`config.mk`:
```
export PLATFORM = asap7
export DESIGN_NAME = clock_cfg_ctrl
export DESIGN_NICKNAME = d
export VERILOG_FILES = /design/src/rtl/clock_cfg_ctrl.sv
export SDC_FILE = /design/constraint.sdc
export NUM_CORES = 1
export LEC_CHECK = 0
export CORE_MARGIN = 1
export CORE_UTILIZATION = 48
export CORNER = TC
export DETAILED_ROUTE_END_ITERATION = 6
export DONT_BUFFER_PORTS = 1
export PLACE_DENSITY_LB_ADDON = 0.1
export REMOVE_ABC_BUFFERS = 1
export SLEW_MARGIN = 10
export SYNTH_ARGS = -nofsm -noshare
export SYNTH_HDL_FRONTEND = slang
export SYNTH_SLANG_ARGS = --single-unit
```
`constraint.sdc`:
```
# times in ps, capacitances in fF
create_clock -name clk -period 696 [get_ports clk]
set_clock_uncertainty 10 [all_clocks]
set_input_delay 104.4 -clock clk [delete_from_list [all_inputs] [get_ports clk]]
set_output_delay 104.4 -clock clk [all_outputs]
set_load 10 [all_outputs]
```
`src/rtl/clock_cfg_ctrl.sv`:
```
// Keypad configuration controller for the BCD wall clock: direct HHMM time load,
// multi-slot alarm programming, ring with auto-stop, entry timeout and tick enable.
module clock_cfg_ctrl #(
  parameter int unsigned NUM_ALARMS     = 4,
  parameter int unsigned TIMEOUT_CYCLES = 270000000,
  parameter int unsigned RING_SECONDS   = 60
) (
  input  logic                    clk,
  input  logic                    rst,
  input  logic                    key_valid,
  input  logic [3:0]              key_code,
  input  logic                    sec_tick,
  input  logic [7:0]              cur_hour,
  input  logic [7:0]              cur_minute,
  input  logic [7:0]              cur_second,
  output logic                    load_time,
  output logic [7:0]              load_hour,
  output logic [7:0]              load_minute,
  output logic [8*NUM_ALARMS-1:0] alarm_hour,
  output logic [8*NUM_ALARMS-1:0] alarm_minute,
  output logic [NUM_ALARMS-1:0]   alarm_valid,
  output logic                    ring,
  output logic [3:0]              ring_idx,
  output logic                    tick_en,
  output logic                    entry_err,
  output logic                    timeout,
  output logic [3:0]              state
);
  localparam int unsigned TO_W   = $clog2(TIMEOUT_CYCLES);
  localparam int unsigned RING_W = $clog2(RING_SECONDS + 1);

  localparam logic [3:0] K_CANCEL = 4'd10;
  localparam logic [3:0] K_SET_T  = 4'd11;
  localparam logic [3:0] K_ACK    = 4'd12;
  localparam logic [3:0] K_SET_A  = 4'd13;
  localparam logic [3:0] K_CLR_A  = 4'd14;
  localparam logic [3:0] K_TICK   = 4'd15;

  typedef enum logic [3:0] {
    IDLE  = 4'd0, T_H1 = 4'd1, T_H0 = 4'd2, T_M1 = 4'd3, T_M0 = 4'd4,
    A_IDX = 4'd5, A_H1 = 4'd6, A_H0 = 4'd7, A_M1 = 4'd8, A_M0 = 4'd9,
    D_IDX = 4'd10
  } state_e;

  state_e                  state_q, state_d;
  logic [15:0]             stage_q, stage_d;
  logic [3:0]              slot_q, slot_d;
  logic [TO_W-1:0]         to_cnt_q, to_cnt_d;
  logic [RING_W-1:0]       ring_cnt_q, ring_cnt_d;
  logic [7:0]              load_hour_d, load_minute_d;
  logic [8*NUM_ALARMS-1:0] alarm_hour_d, alarm_minute_d;
  logic [NUM_ALARMS-1:0]   alarm_valid_d;
  logic                    ring_d, tick_en_d, load_time_d, entry_err_d, timeout_d;
  logic [3:0]              ring_idx_d;

  logic       in_entry, is_digit, is_cancel, idle_key, digit_ok, digit_acc, digit_rej;
  logic       to_expire, match_any, trigger;
  logic [3:0] match_idx;

  assign state     = state_q;
  assign in_entry  = (state_q != IDLE);
  assign is_digit  = key_valid && (key_code <= 4'd9);
  assign is_cancel = key_valid && (key_code == K_CANCEL);
  assign idle_key  = key_valid && !in_entry;
  assign digit_acc = in_entry && is_digit && digit_ok;
  assign digit_rej = in_entry && is_digit && !digit_ok;
  assign to_expire = in_entry && !key_valid && (to_cnt_q == TO_W'(TIMEOUT_CYCLES - 1));
  assign trigger   = sec_tick && (cur_second == 8'h00) && match_any;

  // Range check of the digit for the field the current state is collecting
  always_comb begin
    digit_ok = 1'b0;
    case (state_q)
      T_H1, A_H1:   digit_ok = (key_code <= 4'd2);
      T_H0, A_H0:   digit_ok = (stage_q[15:12] == 4'd2) ? (key_code <= 4'd3) : 1'b1;
      T_M1, A_M1:   digit_ok = (key_code <= 4'd5);
      T_M0, A_M0:   digit_ok = 1'b1;
      A_IDX, D_IDX: digit_ok = (32'(key_code) < NUM_ALARMS);
      default:      digit_ok = 1'b0;
    endcase
  end

  // Lowest armed slot matching the current hour/minute
  always_comb begin
    match_any = 1'b0;
    match_idx = 4'd0;
    for (int i = NUM_ALARMS - 1; i >= 0; i--) begin
      if (alarm_valid[i] && (alarm_hour[8*i +: 8] == cur_hour) &&
          (alarm_minute[8*i +: 8] == cur_minute)) begin
        match_any = 1'b1;
        match_idx = 4'(i);
      end
    end
  end

  always_ff @(posedge clk or posedge rst) begin
    if (rst) state_q <= IDLE;
    else     state_q <= state_d;
  end

  always_comb begin
    state_d = state_q;
    if (!in_entry) begin
      if (key_valid) begin
        case (key_code)
          K_SET_T: state_d = T_H1;
          K_SET_A: state_d = A_IDX;
          K_CLR_A: state_d = D_IDX;
          default: state_d = IDLE;
        endcase
      end
    end else if (is_cancel || to_expire) begin
      state_d = IDLE;
    end else if (digit_acc) begin
      case (state_q)
        T_H1:    state_d = T_H0;
        T_H0:    state_d = T_M1;
        T_M1:    state_d = T_M0;
        A_IDX:   state_d = A_H1;
        A_H1:    state_d = A_H0;
        A_H0:    state_d = A_M1;
        A_M1:    state_d = A_M0;
        default: state_d = IDLE;
      endcase
    end
  end

  always_comb begin
    stage_d        = stage_q;
    slot_d         = slot_q;
    load_hour_d    = load_hour;
    load_minute_d  = load_minute;
    alarm_hour_d   = alarm_hour;
    alarm_minute_d = alarm_minute;
    alarm_valid_d  = alarm_valid;
    tick_en_d      = tick_en;
    load_time_d    = 1'b0;
    entry_err_d    = digit_rej;
    timeout_d      = to_expire;
    ring_d         = ring;
    ring_idx_d     = ring_idx;
    ring_cnt_d     = ring_cnt_q;

    if (!in_entry || key_valid || to_expire) to_cnt_d = '0;
    else                                     to_cnt_d = to_cnt_q + TO_W'(1);

    if (idle_key && (key_code == K_TICK)) tick_en_d = !tick_en;

    if (digit_acc) begin
      case (state_q)
        T_H1, A_H1: stage_d[15:12] = key_code;
        T_H0, A_H0: stage_d[11:8]  = key_code;
        T_M1, A_M1: stage_d[7:4]   = key_code;
        A_IDX:      slot_d         = key_code;
        T_M0: begin
          load_hour_d   = stage_q[15:8];
          load_minute_d = {stage_q[7:4], key_code};
          load_time_d   = 1'b1;
        end
        default: ;
      endcase
    end

    for (int i = 0; i < NUM_ALARMS; i++) begin
      if (digit_acc && (state_q == A_M0) && (slot_q == 4'(i))) begin
        alarm_hour_d[8*i +: 8]   = stage_q[15:8];
        alarm_minute_d[8*i +: 8] = {stage_q[7:4], key_code};
        alarm_valid_d[i]         = 1'b1;
      end
      if (digit_acc && (state_q == D_IDX) && (key_code == 4'(i))) alarm_valid_d[i] = 1'b0;
    end

    // Stops first; a same-cycle trigger overrides them
    if (ring && sec_tick) begin
      if (ring_cnt_q == RING_W'(RING_SECONDS - 1)) begin
        ring_d     = 1'b0;
        ring_cnt_d = '0;
      end else begin
        ring_cnt_d = ring_cnt_q + RING_W'(1);
      end
    end
    if (idle_key && (key_code == K_ACK)) ring_d = 1'b0;
    if (digit_acc && (state_q == D_IDX) && ring && (key_code == ring_idx)) ring_d = 1'b0;
    if (trigger) begin
      ring_d     = 1'b1;
      ring_idx_d = match_idx;
      ring_cnt_d = '0;
    end
  end

  always_ff @(posedge clk or posedge rst) begin
    if (rst) begin
      stage_q      <= '0;
      slot_q       <= '0;
      to_cnt_q     <= '0;
      ring_cnt_q   <= '0;
      load_hour    <= '0;
      load_minute  <= '0;
      alarm_hour   <= '0;
      alarm_minute <= '0;
      alarm_valid  <= '0;
      tick_en      <= 1'b1;
      load_time    <= 1'b0;
      entry_err    <= 1'b0;
      timeout      <= 1'b0;
      ring         <= 1'b0;
      ring_idx     <= '0;
    end else begin
      stage_q      <= stage_d;
      slot_q       <= slot_d;
      to_cnt_q     <= to_cnt_d;
      ring_cnt_q   <= ring_cnt_d;
      load_hour    <= load_hour_d;
      load_minute  <= load_minute_d;
      alarm_hour   <= alarm_hour_d;
      alarm_minute <= alarm_minute_d;
      alarm_valid  <= alarm_valid_d;
      tick_en      <= tick_en_d;
      load_time    <= load_time_d;
      entry_err    <= entry_err_d;
      timeout      <= timeout_d;
      ring         <= ring_d;
      ring_idx     <= ring_idx_d;
    end
  end
endmodule
```
==> results of run 1 <==
[worst max-delay path by stage]
stage / startpoint / endpoint / slack, ps / cells after the start
detailed placement: state[0] / alarm_minute[20] / 159 / 8
CTS: state[0] / alarm_minute[20] / 154 / 8
floorplan: rst / tick_en / 26 / 1
global route: state[0] / alarm_minute[17] / 131 / 8
finish: state[0] / alarm_minute[20] / 149 / 8
global placement: state[0] / alarm_minute[17] / 161 / 8
[metal layers]
metal,GRT usage (%),vias to the layer above
M1,-,2854
M2,24.89,4625
M3,22.40,582
M4,3.591,126
M5,3.176,0
M6,0,0
M7,0,-
[area by class of cell]
| cell class | instances | area (um^2) | area share (%) |
|---|---|---|---|
| Timing Repair Buffer | 6 | 0.5103 | 0.3952 |
| Clock buffer | 21 | 4.155 | 3.218 |
| Tie cell | 148 | 6.474 | 5.013 |
| Multi-Input combinational cell | 497 | 52.65 | 40.77 |
| Tap cell | 114 | 3.324 | 2.574 |
| Inverter | 130 | 5.788 | 4.482 |
| Clock inverter | 10 | 0.8894 | 0.6887 |
| Sequential cell | 146 | 55.35 | 42.86 |
[cell families after synthesis]
logic type      after synthesis
buf+inv                     174
flops                       146
simple gates                249
other cells                   2
xor+xnor                     48
compound gates              200
[cell usage in the layout, fill, tap and decap left out, drive strengths merged, types with 3 or more instances in the layout]
cell type / n
AO32: 3
OR2: 15
AND4: 14
NOR2: 16
DFFASRHQN: 146
OR5: 7
AO221: 11
INV: 140
OAI22: 5
OAI21: 14
AO22: 6
XOR2: 19
OR4: 26
AOI21: 31
NAND2: 59
AND2: 24
OA211: 3
BUF: 27
AND3: 52
AOI22: 3
AND5: 3
OR3: 33
XNOR2: 29
TIEHI: 146
AO21: 34
OA21: 82
[registers in the layout (all words and copies together) (netlist names), 2 cells and up]
signal	flops
load_hour	8
load_minute	8
ring_cnt_q	6
ring_idx	2
state	4
alarm_valid	4
slot_q	4
alarm_minute	32
stage_q	12
alarm_hour	32
to_cnt_q	29
[where the power goes]
group	switching (W)	internal [W]
sequential	0.0000727	0.000298
combinational	0.000305	0.000141
clock	0.000105	0.000130
total	0.000483	0.000569
[stage by stage]
stage,area (um^2),total power (W),hold WS (ps),utilization (%)
finish,129.1,0.001052,16.36,53.77
global route,129.1,0.001079,13.58,53.77
CTS,129.1,0.001053,15.98,53.74
detailed placement,124.0,0.0008202,48.19,51.64
global placement,124.0,0.0008194,47.52,51.64
floorplan,120.2,0.0007693,45.27,-
[worst max-delay path, cell delays in order, from the launching register on]
cell and delay, ps:
DFFASRHQNx1 94, INVx1 80, AND2x2 54, OA211x2 37, OAI21x1 26, AOI21x1 21
BUFx3 49, NAND2x1 102, OA21x2 46
==> impl_metrics.ini, run 1 <==
[timing]
period_share_pct = 78.62
fin_setup_tns_ps = 0
fin_crit_ps = 547.2
worst_pin_slew_ps = 236.5
relSlewSlack_pct = 26.10
slew_viol_final = 0
rsz0062_at_grt = no
fmax_mhz = 1827
layout_setup_ws_ps = 148.8
finalSetupViolations = 0
hold_viol_final = 0

[routing]
vias_per_cell = 7.637
via_count = 8187
antenna_left = 0
wl_per_cell_um = 2.648
routed_wl_mm = 2.839
top_layer = M5
wl_m3_mm = 1.399
drtPass1Iterations = 4
wl_m2_um = 995
drt_iter0_markers = 190
wl_m4_um = 318
route.detailed.drc = 0

[synthesis]
synth_top_area_share_pct = 47.07
synth_common_cells = DFFASRHQNx1, INVx1, OA21x2, NAND2x1, AND3x1
yosys.area_share.simple_pct = 19.30
ys_async_sr_fraction_pct = 100.0
synth_top_flop_cell = DFFASRHQNx1
synth.distinct_cells = 43
yosysTopAreaCell = DFFASRHQNx1
synthCells = 819
syn_area_per_cell_um2 = 0.1436
synthTopCellsByArea = DFFASRHQNx1, OA21x2, INVx1
synth-seq-cells = 146
synth_xor_area_share_pct = 6.548
synthAdderAreaFrac_pct = 0
synth_comb_area_leader = simple AND/OR/NAND/NOR gates
syn-cell-area_um2 = 117.6
synth-compound-area-share_pct = 18.94
ys_seq_area_share_pct = 47.07
yosys_warnings = 1
yosys.cell_count.top_type = DFFASRHQNx1

[placement]
dp.cells = 1040
dpl_worst_slack_ps = 158.6
hpwlAfterDp_mm = 2.005
io_buffers = 0
gp_congestion = 0.5936

[pwr]
power_leakage_nw = 89.81
power_density_nw_per_um2 = 8144
vdd_ir_drop_max_mv = 3.057

[clock_network]
cts_tree = done
ctsHoldBuffers = 0
cts_root_buf = BUFx4
insertion_delay_ps = 85
clock-sinks = 146
cts_made_buffers = 17
clockBufferDepth = 2
cts.repair.resized = 0
postCtsSetupRepairBufs = 0
clk_pin_slew_worst_paths_ps = 16
htreeDepth = 4

[floorplan]
fp.dieH_um = 17.65
die_w_um = 17.65
io_pins = 129
start_util_pct = 48.95
rows = 57
die_area_um2 = 311.5
core_um2 = 240.2

[worst_setup_path]
rr_endpoint = alarm_minute[20]
start_kind = flip-flop
r2r_setup_slack_ps = 149
required_ps = 749
rr_worst_depth = 8
crit_path_end_kind = flip-flop
r2r-start = state[0]
path_class = flip-flop to flip-flop
critPathArrivalTime_ps = 601
cp_max_fo = 37

[grt]
grt_pass1_vias = 7186
grt_pass1_wl_mm = 4.157
gr-usage-all-layers_pct = 11.01
grt_start_max_net_pins = 63
grt-ovfl-total = 0

[layout]
syn2layout_area_growth_pct = 9.834
final_cell_count_no_fill = 1072
drive_gt1_share_pct = 23.17
num_antenna_cells = 0
nFillCells = 1290
nNetsFinal = 978

[status]
status = completed

[job]
drv_cap = 0

[hold_path]
hold_path.class = primary input to asynchronous set/reset pin
(Power assumes the default switching activity.)
==> inputs of run 2 (changes only) <==
Clock period 696 ps to 455 ps, I/O delays scaled along.
==> run 2 against run 1 <==
Net effect:
- die area is the same
- register-to-register slack lost 120 ps
- power grew 56%
- first-iteration DRC count shrank 29%
- clock power grew 52%
- critical path depth is the same
- sequential power grew 48%
- largest power group unchanged
- combinational power grew 64%
- highest routed layer unchanged
- critical path type unchanged
==> impl_metrics.ini, run 2 (synthesized netlist as in run 1, its figures left out) <==
[status]
status = completed

[floorplan]
die_w_um = 17.65
fp.dieH_um = 17.65
start_util_pct = 48.95
rows = 57
die_area_um2 = 311.5
io_pins = 129
core_um2 = 240.2

[pwr]
p_int_w = 0.0009007
switching_share_pct = 44.94
power_leakage_nw = 94.71
p_total_w = 0.001636
p_clk_share_pct = 21.9
pwr-share-seq_pct = 33.5
p_switching_w = 0.0007351
combPwrFrac_pct = 44.6
power_density_nw_per_um2 = 12380
vdd_ir_drop_max_mv = 4.812

[clock_network]
cts.repair.resized = 0
insertion_delay_ps = 85
clockBufferDepth = 2
clock-sinks = 146
cts_tree = done
cts_root_buf = BUFx4
cts_made_buffers = 17
clk_pin_slew_worst_paths_ps = 15
htreeDepth = 4

[layout]
top_regs = alarm_hour (32), alarm_minute (32), to_cnt_q (29)
num_antenna_cells = 0
final_util_pct = 55.02
most-common-layout-cells = DFFASRHQNx1, TIEHIx1, INVx1, OA21x2, NAND2x1
final_cell_count_no_fill = 1105
syn2layout_area_growth_pct = 12.39
nNetsFinal = 1012
drive_gt1_share_pct = 25.73
nFillCells = 1339

[worst_setup_path]
r2r-start = state[2]
path_class = flip-flop to flip-flop
crit_path_end_kind = flip-flop
start_kind = flip-flop
cp_max_fo = 36
required_ps = 520
cp-startpoint = state[2]
critPathArrivalTime_ps = 496

[grt]
grt_start_max_net_pins = 75
grt-ovfl-total = 0
gr-usage-all-layers_pct = 11.11
grt_pass1_vias = 7134
grt_pass1_wl_mm = 4.182

[hold_path]
hold_path.class = primary input to asynchronous set/reset pin

[routing]
wl_per_cell_um = 2.574
wl_m3_mm = 1.407
wl_m2_um = 992
drtPass1Iterations = 4
wl_m4_um = 307
routed_wl_mm = 2.844
antenna_left = 0
route.detailed.drc = 0
vias_per_cell = 7.473
via_count = 8258
drt_iter0_markers = 135

[timing]
finalSetupViolations = 0
period_share_pct = 94.68
rsz0062_at_grt = no
finalHoldWorstSlack_ps = 2.811
relSlewSlack_pct = 37.53
fin_crit_ps = 430.8
slew_viol_final = 0
hold_viol_final = 0
worst_pin_slew_ps = 199.9
fmax_mhz = 2321
fin_setup_tns_ps = 0

[placement]
dp.cells = 1064
gp_congestion = 0.5926
hpwlAfterDp_mm = 1.998
io_buffers = 0

[job]
drv_cap = 0
[run 2: power groups by stage]
stage | sequential, W | clock (W) | combinational [W]
floorplan | 0.000556 | 0 | 0.000621
global placement | 0.000556 | 0 | 0.000723
detailed placement | 0.000556 | 0 | 0.000723
CTS | 0.000549 | 0.000362 | 0.000728
global route | 0.000555 | 0.000371 | 0.000751
finish | 0.000549 | 0.000358 | 0.000729
[run 2: area by class of cell]
| cell class | count | area (um^2) | area share [%] |
|---|---|---|---|
| clock buffers | 23 | 4.476 | 3.387 |
| clock inverters | 7 | 0.5686 | 0.4303 |
| inverters | 130 | 5.788 | 4.380 |
| multi-input cells | 497 | 52.65 | 39.84 |
| flip-flops and latches | 146 | 55.35 | 41.88 |
| well taps | 114 | 3.324 | 2.516 |
| tie cells | 148 | 6.474 | 4.899 |
| repair buffers | 40 | 3.514 | 2.659 |
[run 2: layer usage]
layer | vias up | GRT usage (%) | share of wire (%)
M1 | 2921 | - | -
M5 | 0 | 3.360 | 4.9
M3 | 547 | 22.58 | 49
M7 | - | 0 | 0
M2 | 4669 | 24.64 | 35
M6 | 0 | 0 | 0
M4 | 121 | 4.063 | 11
[run 2: through the flow]
| step | instance area [um^2] | worst slack (ps) |
|---|---|---|
| 6_report | 132.1 | 24.22 |
| 5_1_grt | 132.1 | 15.98 |
| 4_1_cts | 132.1 | 27.72 |
| 3_5_place_dp | 126.3 | 31.18 |
| 3_3_place_gp | 126.3 | 35.98 |
| 2_1_floorplan | 120.2 | -178.6 |
[run 2: path summary, 6_finish.rpt]
kind | endpoint | slack, ps | cells after the start
min in group clk | alarm_minute[8] | 4 | 2
max reg2reg | alarm_hour[30] | 24 | 8
max | alarm_hour[30] | 24 | 8
min | load_hour[6] | 3 | 2
max in group asynchronous | stage_q[11] | 310 | 3
min reg2reg | alarm_valid[2] | 47 | 1
[run 2: repair_timing]
item / in CTS / in global routing
hold buffers: 10 / 1
hold endpoints to repair: 86 / 3
setup buffers: 0 / 0
setup endpoints to repair: 0 / 0
[run 2: critical path: stages, from the launching register on]
cell,delay [ps]
DFFASRHQNx1,93
INVx3,26
OR5x1,48
AND4x2,21
AO22x2,32
AOI21x1,25
BUFx3,57
AND4x1,84
AOI21x1,19
